==> config.mk <==
export PLATFORM = ihp-sg13g2
export DESIGN_NAME = ab_conditioner
export DESIGN_NICKNAME = d
export VERILOG_FILES = /design/src/rtl/ab_cond_pkg.sv /design/src/rtl/debounce_ch.sv /design/src/rtl/ab_conditioner.sv
export SDC_FILE = /design/constraint.sdc
export NUM_CORES = 1
export LEC_CHECK = 0
export BUFFER_PORTS_ARGS = -buffer_cell sg13g2_buf_2
export CORE_MARGIN = 17
export CORE_UTILIZATION = 30
export DETAILED_ROUTE_END_ITERATION = 6
export GPL_ROUTABILITY_DRIVEN = 1
export PLACE_DENSITY = 0.54
export SYNTH_ARGS = -nofsm -noshare
export SYNTH_HDL_FRONTEND = slang
export SYNTH_SLANG_ARGS = --single-unit
==> constraint.sdc <==
create_clock -name CLK -period 0.8 [get_ports CLK]
set_input_delay 0.2 -clock CLK [delete_from_list [all_inputs] [get_ports CLK]]
set_output_delay 0.2 -clock CLK [all_outputs]
set_load 0.005 [all_outputs]
==> src/rtl/ab_cond_pkg.sv <==
// Shared types and defaults for the two-channel input conditioner.
package ab_cond_pkg;

    // Per-channel debounce state: a stable level, or a pending move towards the other level.
    typedef enum logic [1:0] {
        STABLE_LO = 2'd0,
        PEND_HI   = 2'd1,
        STABLE_HI = 2'd2,
        PEND_LO   = 2'd3
    } ch_state_t;

    // Consecutive stable synchronized samples needed before an output moves.
    localparam int DEBOUNCE_CYCLES_DEFAULT = 4;

endpackage

==> src/rtl/debounce_ch.sv <==
// One conditioned channel: two-flop synchronizer, debounce FSM with a saturating
// stability counter, registered level and a registered 0->1 pulse. The toggle
// output flags that level changes on the coming edge, so the parent can register
// a change pulse that lines up with the level and rise outputs.
module debounce_ch
    import ab_cond_pkg::*;
#(
    parameter int DEBOUNCE_CYCLES = DEBOUNCE_CYCLES_DEFAULT
) (
    input  logic clk,
    input  logic rst,
    input  logic raw,
    output logic level,
    output logic rise,
    output logic toggle
);

    localparam int CW = $clog2(DEBOUNCE_CYCLES + 1);

    logic          sync1;
    logic          sync2;
    ch_state_t     state;
    ch_state_t     state_n;
    logic [CW-1:0] cnt;
    logic [CW-1:0] cnt_n;
    logic          level_n;
    logic          rise_n;

    // Synchronizer, FSM state, counter and outputs, all cleared by synchronous reset.
    always_ff @(posedge clk) begin
        // NOTE: non-blocking assignments so every register samples pre-edge values;
        // blocking here would let sync2 see this edge's sync1 and collapse the synchronizer.
        if (rst) begin
            sync1 <= 1'b0;
            sync2 <= 1'b0;
            state <= STABLE_LO;
            cnt   <= '0;
            level <= 1'b0;
            rise  <= 1'b0;
        end else begin
            sync1 <= raw;
            sync2 <= sync1;
            state <= state_n;
            cnt   <= cnt_n;
            level <= level_n;
            rise  <= rise_n;
        end
    end

    // Next-state logic: count consecutive new-level samples, commit at DEBOUNCE_CYCLES.
    always_comb begin
        // NOTE: every output gets a default first so no path through the case infers a latch.
        state_n = state;
        cnt_n   = cnt;
        level_n = level;
        rise_n  = 1'b0;
        case (state)
            STABLE_LO: begin
                if (sync2) begin
                    if (DEBOUNCE_CYCLES == 1) begin
                        state_n = STABLE_HI;
                        level_n = 1'b1;
                        rise_n  = 1'b1;
                        cnt_n   = '0;
                    end else begin
                        state_n = PEND_HI;
                        cnt_n   = CW'(1);
                    end
                end
            end
            PEND_HI: begin
                if (!sync2) begin
                    state_n = STABLE_LO;
                    cnt_n   = '0;
                end else if (int'(cnt) + 1 >= DEBOUNCE_CYCLES) begin
                    state_n = STABLE_HI;
                    level_n = 1'b1;
                    rise_n  = 1'b1;
                    cnt_n   = '0;
                end else begin
                    cnt_n = cnt + CW'(1);
                end
            end
            STABLE_HI: begin
                if (!sync2) begin
                    if (DEBOUNCE_CYCLES == 1) begin
                        state_n = STABLE_LO;
                        level_n = 1'b0;
                        cnt_n   = '0;
                    end else begin
                        state_n = PEND_LO;
                        cnt_n   = CW'(1);
                    end
                end
            end
            PEND_LO: begin
                if (sync2) begin
                    state_n = STABLE_HI;
                    cnt_n   = '0;
                end else if (int'(cnt) + 1 >= DEBOUNCE_CYCLES) begin
                    state_n = STABLE_LO;
                    level_n = 1'b0;
                    cnt_n   = '0;
                end else begin
                    cnt_n = cnt + CW'(1);
                end
            end
            default: begin
                state_n = STABLE_LO;
                cnt_n   = '0;
            end
        endcase
    end

    assign toggle = (level_n != level);

endmodule

==> src/rtl/ab_conditioner.sv <==
// Two independent debounced channels feeding a downstream A/B stage, plus a
// registered one-cycle pulse whenever either conditioned level changes.
module ab_conditioner
    import ab_cond_pkg::*;
#(
    parameter int DEBOUNCE_CYCLES = DEBOUNCE_CYCLES_DEFAULT
) (
    input  logic CLK,
    input  logic RST,
    input  logic A_RAW,
    input  logic B_RAW,
    output logic A,
    output logic B,
    output logic A_RISE,
    output logic B_RISE,
    output logic CHG
);

    logic a_toggle;
    logic b_toggle;

    debounce_ch #(.DEBOUNCE_CYCLES(DEBOUNCE_CYCLES)) u_ch_a (
        .clk    (CLK),
        .rst    (RST),
        .raw    (A_RAW),
        .level  (A),
        .rise   (A_RISE),
        .toggle (a_toggle)
    );

    debounce_ch #(.DEBOUNCE_CYCLES(DEBOUNCE_CYCLES)) u_ch_b (
        .clk    (CLK),
        .rst    (RST),
        .raw    (B_RAW),
        .level  (B),
        .rise   (B_RISE),
        .toggle (b_toggle)
    );

    // Change pulse registered on the same edge the levels move; simultaneous changes merge.
    always_ff @(posedge CLK) begin
        if (RST) begin
            CHG <= 1'b0;
        end else begin
            CHG <= a_toggle | b_toggle;
        end
    end

endmodule
==> impl_summary.md, run 1 <==
Timing
The worst relative slew slack is 93.8%. The max-slew violation count is 0. The post-route clock period utilization is 96.3%. The max-fanout violation count is 0.

The number of endpoints with negative hold slack in the final report is 0. The transition at the pin with the smallest max-transition slack is 0.155 ns. The worst path needs 0.770 ns of the cycle, external delays included. The total negative slack is 0 ns.

Setup repair after global routing could not meet its margin everywhere. Clock skew on the completed layout was measured at 0.00290 ns. Setup violations remaining at the end of the flow were counted as 0. Static timing analysis puts the maximum clock frequency at 1.30 GHz.

Worst setup path
STA puts the critical path data required time at 0.87 ns. Of all nets on the critical path, the largest fanout is 4. STA classifies the critical path endpoint as a register.

The critical path starts at u_ch_a.cnt[1]. The setup path with the least slack is of type reg2reg. STA puts the critical path data arrival time at 0.84 ns. STA classifies the critical path startpoint as a register. The startpoint of the most critical register-to-register path is u_ch_a.cnt[1].

Synth
The count of mapped cells out of synthesis is 72. The proportion of synthesized chip area in sequential cells is 61.0%. The number of different library cells in the post-synthesis netlist is 19. In the post-synthesis netlist, the biggest area contributors are sg13g2_dfrbpq_1 (61%), sg13g2_nor2b_1 (5.3%), sg13g2_xnor2_1 (4.3%), sg13g2_o21ai_1 (4.0%), sg13g2_a21oi_1 (2.7%).

For this run, the number of Yosys warnings is 1. Each instance of the synthesized netlist takes up on average 19.0 um2. After synthesis the cells add up to 1360 um2. The library cell occupying the most area in the post-synthesis netlist is sg13g2_dfrbpq_1. Synthesis inferred 17 register bits. The area share of the leading cell type in the synthesized netlist is 61.0%.

Drt
The total detailed-routing wirelength is 1870 um. The first detailed-routing pass took 4 iterations. Dividing the detail-routed via count by the number of cells gives 5.00.

Dividing the detail-routed wire length by the instance count gives 16.7 um. The overall via count from detail_route is 560. The DRC violation total after the first TritonRoute iteration is 17. The remaining antenna violation count after routing is 0. The post-detailed-route DRC marker count is 0.

Global route
The pin count of the biggest net entering global routing is 9. The number of antenna violations at the first check in global routing was 0. The wire length of the first global-routing pass is 3000 um. The total overflow left after global routing is 0. The via count of the first global-routing pass is 559. The combined global-route utilization of all metal layers is 2.86%.

Clocking
The hold-fix buffer count after cts is 0. The cell chosen for the clock root is sg13g2_buf_2. The H-tree was split into 2 levels.

No sink is reached through more buffers than the 2 on the longest clock path. The clock sink count is 17. The register clock-pin slew on the reported worst setup and hold paths is 0.05 ns.

The number of buffers created by CTS is 5. At the later pin of the worst-skew pair, clock insertion delay measures 0.19 ns. The CTS tree is built.

Floorplan
For this floorplan the total number of well-tap instances is 0. The core region is 4290 um2. For this configuration, the core starts out at a cell density of 31.8%. The floorplan step defined a die boundary enclosing 10300 um2. The number of I/O pins is 9. The die outline height is 101 um. The floorplan has 17 rows.

The floorplan die width is 101 um.

Finish
The number of nets at the end of the flow is 115. The number of fillers in the final layout is 284. In the final layout, the share of cells above drive strength 1 is 23.2%. The most frequent standard cell in the layout excluding fill and tap cells is sg13g2_tiehi. The area growth from synthesis to layout is 23.8%. In the layout the commonest cells are sg13g2_tiehi (17), sg13g2_buf_2 (13), sg13g2_buf_1 (10). 0 antenna diodes ended up in the layout.

Placement
At the end of routability-driven placement, the weighted congestion stood at 0.461. The HPWL after detailed placement is 1330 um. The total of buffers placed on input and output ports is 8.

Flow run
The tool flagged a number of max-cap violations equal to 0.

Hold path
The path class of the tightest hold or removal check is in2reg. The beginning of the worst hold path is A_RAW.

Pwr
For this design the static power due to leakage is 165 nW. The post-layout total power is 0.00155 W. The worst-case IR drop observed on VDD is 5.06 mV. Power spread over the standard cell area amounts to 917 nW/um2.

Outcome
The run finished with clean final reports.
==> power breakdown <==
group | switching [W] | internal, W
Sequential | 0.00000726 | 0.00117
Clock | 0.000187 | 0.000135
Combinational | 0.0000297 | 0.0000234
==> what timing repair did <==
item,CTS,global route
setup endpoints to repair,1,6
setup buffers,0,3
resized for setup,1,8
pin swaps,0,3
==> flip-flops by register name, summed over array words and instances (netlist names) <==
name and flops:
u_ch_a.state 2, u_ch_b.level 1, u_ch_a.sync2 1, u_ch_b.sync1 1, CHG 1, u_ch_b.cnt 2
u_ch_a.rise 1, u_ch_a.cnt 2, u_ch_b.state 2, u_ch_b.rise 1, u_ch_a.sync1 1, u_ch_b.sync2 1
u_ch_a.level 1
==> routing by layer <==
layer | vias to the layer above | wire length, um | share of wire [%] | track usage, %
Metal5 | - | 0 | 0 | 0
Metal4 | 0 | 0 | 0 | 0
Metal3 | 0 | 858 | 46 | 5.09
Metal2 | 240 | 1010 | 54 | 6.53
Metal1 | 320 | - | - | -
==> cells in the mapped netlist <==
| cell type | instances |
|---|---|
| sg13g2_nor3_1 | 4 |
| sg13g2_nor2_1 | 5 |
| sg13g2_nor2b_1 | 8 |
| sg13g2_o21ai_1 | 6 |
| sg13g2_a21oi_1 | 4 |
| sg13g2_and3_2 | 2 |
| sg13g2_buf_2 | 1 |
| sg13g2_a22oi_1 | 3 |
| sg13g2_buf_1 | 1 |
| sg13g2_nand2b_1 | 2 |
| sg13g2_dfrbpq_1 | 17 |
| sg13g2_nand2_1 | 4 |
| sg13g2_inv_1 | 2 |
| sg13g2_nand3b_1 | 2 |
| sg13g2_nand3_1 | 2 |
| sg13g2_a21oi_2 | 2 |
| sg13g2_tiehi | 1 |
| sg13g2_xnor2_1 | 4 |
| sg13g2_a21o_1 | 2 |
==> logic make-up (layout without fill, tap and decap cells) <==
group	Yosys count	in the layout	share of synthesized area [%]
AND/OR/NAND/NOR	29	29	19.2
AO/OA/AOI/OAI	17	17	13.0
flip-flops	17	17	61.0
buffers and inverters	4	28	1.99
other	1	17	0.532
XOR/XNOR	4	4	4.26
==> worst paths after layout <==
check | to | slack [ns] | depth (start not counted)
worst max register to register | u_ch_a.level | 0.03 | 4
worst min-delay path | u_ch_a.sync1 | 0.16 | 2
worst min register to register | u_ch_b.sync2 | 0.26 | 1
worst max-delay path | u_ch_a.level | 0.03 | 4
==> per-stage QoR <==
| step | utilization, % | cell area (um2) | std cells | worst slack (ns) | hold slack [ns] |
|---|---|---|---|---|---|
| 6_report | 39.4 | 1690 | 112 | 0.0299 | 0.160 |
| 3_5_place_dp | 37.0 | 1590 | 101 | 0.0282 | 0.248 |
| 2_1_floorplan | - | 1480 | 88 | 0.0882 | 0.246 |
| 5_1_grt | 39.4 | 1690 | 112 | -0.0107 | 0.129 |
| 3_3_place_gp | 37.0 | 1590 | 101 | 0.0384 | 0.249 |
| 4_1_cts | 38.5 | 1650 | 109 | 0.00979 | 0.148 |
==> cell type report <==
type / count / area, um2 / share of cell area [%]
Sequential cell: 17 / 847 / 50.2
Timing Repair Buffer: 18 / 145 / 8.59
Clock inverter: 3 / 16.3 / 0.967
Tie cell: 17 / 123 / 7.30
Multi-Input combinational cell: 50 / 501 / 29.6
Inverter: 2 / 10.9 / 0.644
Clock buffer: 5 / 45.4 / 2.69
==> critical path: stages (launching register included) <==
cell and delay, ns:
sg13g2_dfrbpq_1 0.22, sg13g2_and3_2 0.18, sg13g2_a21oi_2 0.06, sg13g2_o21ai_1 0.08, sg13g2_nor2b_1 0.10
(Power assumes the default switching activity.)
==> inputs of run 2 (changes only) <==
Settings changed: CORE_MARGIN 17 to 20, REMOVE_ABC_BUFFERS from default to 1, TNS_END_PERCENT from default to 50.
==> run 2 against run 1 <==
- largest cell class unchanged
- combinational power up 0.9%
- sequential share of layout area down 0.22 points
- critical endpoint unchanged
- non-clock buffer count unchanged
==> impl_summary.md, run 2 (synthesized netlist as in run 1, its figures left out) <==
Worst setup path
The critical path class is reg2reg. The kind of end point of the critical path is a register. For the worst setup path, the data required time is 0.87 ns.

The cell depth of the worst flop-to-flop path is 4. The endpoint arrival time on the critical path is 0.84 ns. The category of the worst setup path launch point is a register. The largest driver fanout on the critical path is 4.

Timing
The number of endpoints with negative hold slack in the final report is 0. The time the worst path needs with I/O delays and setup is 0.769 ns. For the pin with the worst max-slew slack, the measured transition is 0.177 ns.

The clock arrives with 0.00146 ns of skew. The worst path uses 96.1% of the clock period. In this run the tightest slew margin relative to its limit is 93.0%. The highest attainable clock frequency is 1.30 GHz. Setup repair after global routing could not meet its margin everywhere. The max-slew violation count is 0.

The max-fanout violation count is 0. Setup violations remaining at the end of the flow were counted as 0.

Pwr
Power spread over the standard cell area amounts to 922 nW/um2. The worst voltage drop across the vdd grid is 3.88 mV. The leakage power total is 167 nW.

Clocking
The clock passes through at most 2 buffers. After clock tree synthesis, the clock-pin slew on the worst setup and hold paths is 0.05 ns. The CTS tree is built.

The number of buffers created by CTS is 5. The clock sink count is 17. The later-pin clock latency in the skew report is 0.19 ns.

The clock tree synthesis step divided the H-tree into 2 levels. The cell chosen for the clock root is sg13g2_buf_2.

Drt
The DRC violation total after the first TritonRoute iteration is 15. Once detail routing completed, the nets flagged for antenna violations numbered 0. Dividing the detail-routed wire length by the instance count gives 17.3 um. The overall via count from detail_route is 556. The post-detailed-route DRC marker count is 0. The total detailed-routing wirelength is 1940 um. The first detailed-routing pass took 4 iterations.

The via count normalized by instance count is 4.96.

Floorplan
The floorplan step defined a die boundary enclosing 11500 um2. The die is 107 um tall. Once the floorplan was initialized, standard cells occupied 31.6% of the core.

The floorplan has 17 rows. During I/O placement, the number of pins put on the boundary was 9. The core area is 4320 um2.

Across the placement rows, the number of tap cells is 0. In this run the horizontal extent of the chip is 107 um.

Finish
From synthesis to final layout, the design area changed by 23.3%. The final instance count without filler cells is 112. The most frequent standard cell in the layout excluding fill and tap cells is sg13g2_tiehi. Cells fill 38.9% of the core in the end.

Of the cells placed in the final design, the portion with a size suffix greater than 1 is 19.6%. The top cell types in the final layout, fill and taps aside, are sg13g2_tiehi (17), sg13g2_dfrbpq_1 (13), sg13g2_buf_2 (13). The layout has 288 filler cells. The final layout contains 115 nets.

The multi-input combinational cells in the finished layout cover a total of 501 um2. Registers take 840 um2. The number of antenna diodes in the final layout is 0.

Global route
The first global-routing pass estimated 3040 um of wire. Global routing used 2.59% of the available tracks. The via count of the first global-routing pass is 564.

The pin count of the biggest net entering global routing is 9. Global routing finished with a remaining overflow of 0. The number of antenna violations at the first check in global routing was 0.

Placement
Once detailed placement completed, the half-perimeter wirelength came to 1390 um. The routability congestion estimate is 0.473. The total of buffers placed on input and output ports is 8. Including well taps, the total number of placed cells is 100.

Flow run
The number of maximum-capacitance violations is 0.

Hold path
The worst hold path passes through 2 cells. The path type of the worst min-delay path is in2reg.

Outcome
The run finished with clean final reports.
run 2: cell count changes in the layout (fill, tap and decap cells not counted):
cell             previous run  this run
sg13g2_dfrbpq_1             9        13
sg13g2_dfrbpq_2             8         4
run 2: area by class of cell:
cell class	instances	share of cell area, %
clock inverter	3	0.971
clock buffer	5	2.70
sequential	17	49.9
tie	17	7.34
timing repair buffer	18	8.63
multi-input combinational	50	29.8
inverter	2	0.647
run 2: critical path: stages (launching register included):
cell and delay [ns]:
sg13g2_dfrbpq_2 0.21, sg13g2_and3_2 0.18, sg13g2_a21oi_2 0.06, sg13g2_o21ai_1 0.09, sg13g2_nor2b_2 0.11
run 2: path summary, 6_finish.rpt:
path                      start      endpoint  slack (ns)
hold reg to reg    u_ch_b.sync1  u_ch_b.sync2        0.26
hold / removal            B_RAW  u_ch_b.sync1        0.16
setup reg to reg  u_ch_a.cnt[1]  u_ch_a.level        0.03
setup / recovery  u_ch_a.cnt[1]  u_ch_a.level        0.03
run 2: layer usage:
metal,GRT usage (%),wire (um)
Metal5,0,0
Metal2,6.33,1080
Metal4,0,22
Metal3,4.29,834
run 2: per-stage QoR:
stage,power [W],hold slack (ns),setup slack (ns),area [um2],TNS [ns]
floorplan,0.00121,0.243,0.0907,1460,0
detailed placement,0.00124,0.251,0.0319,1580,0
global route,0.00160,0.136,-0.0173,1680,-0.0284
global placement,0.00124,0.250,0.0429,1580,0
CTS,0.00156,0.151,0.0166,1640,0
finish,0.00155,0.157,0.0313,1680,0
run 2: report_power, final:
group / switching (W) / internal (W)
logic: 0.0000305 / 0.0000232
registers: 0.00000743 / 0.00116
clock network: 0.000191 / 0.000135
run 2: what timing repair did:
action | CTS | global route
endpoints found under the setup margin | 0 | 4
hold endpoints to repair | 0 | 0
hold buffers | 0 | 0
gates resized for setup | 0 | 5
setup buffers | 0 | 4
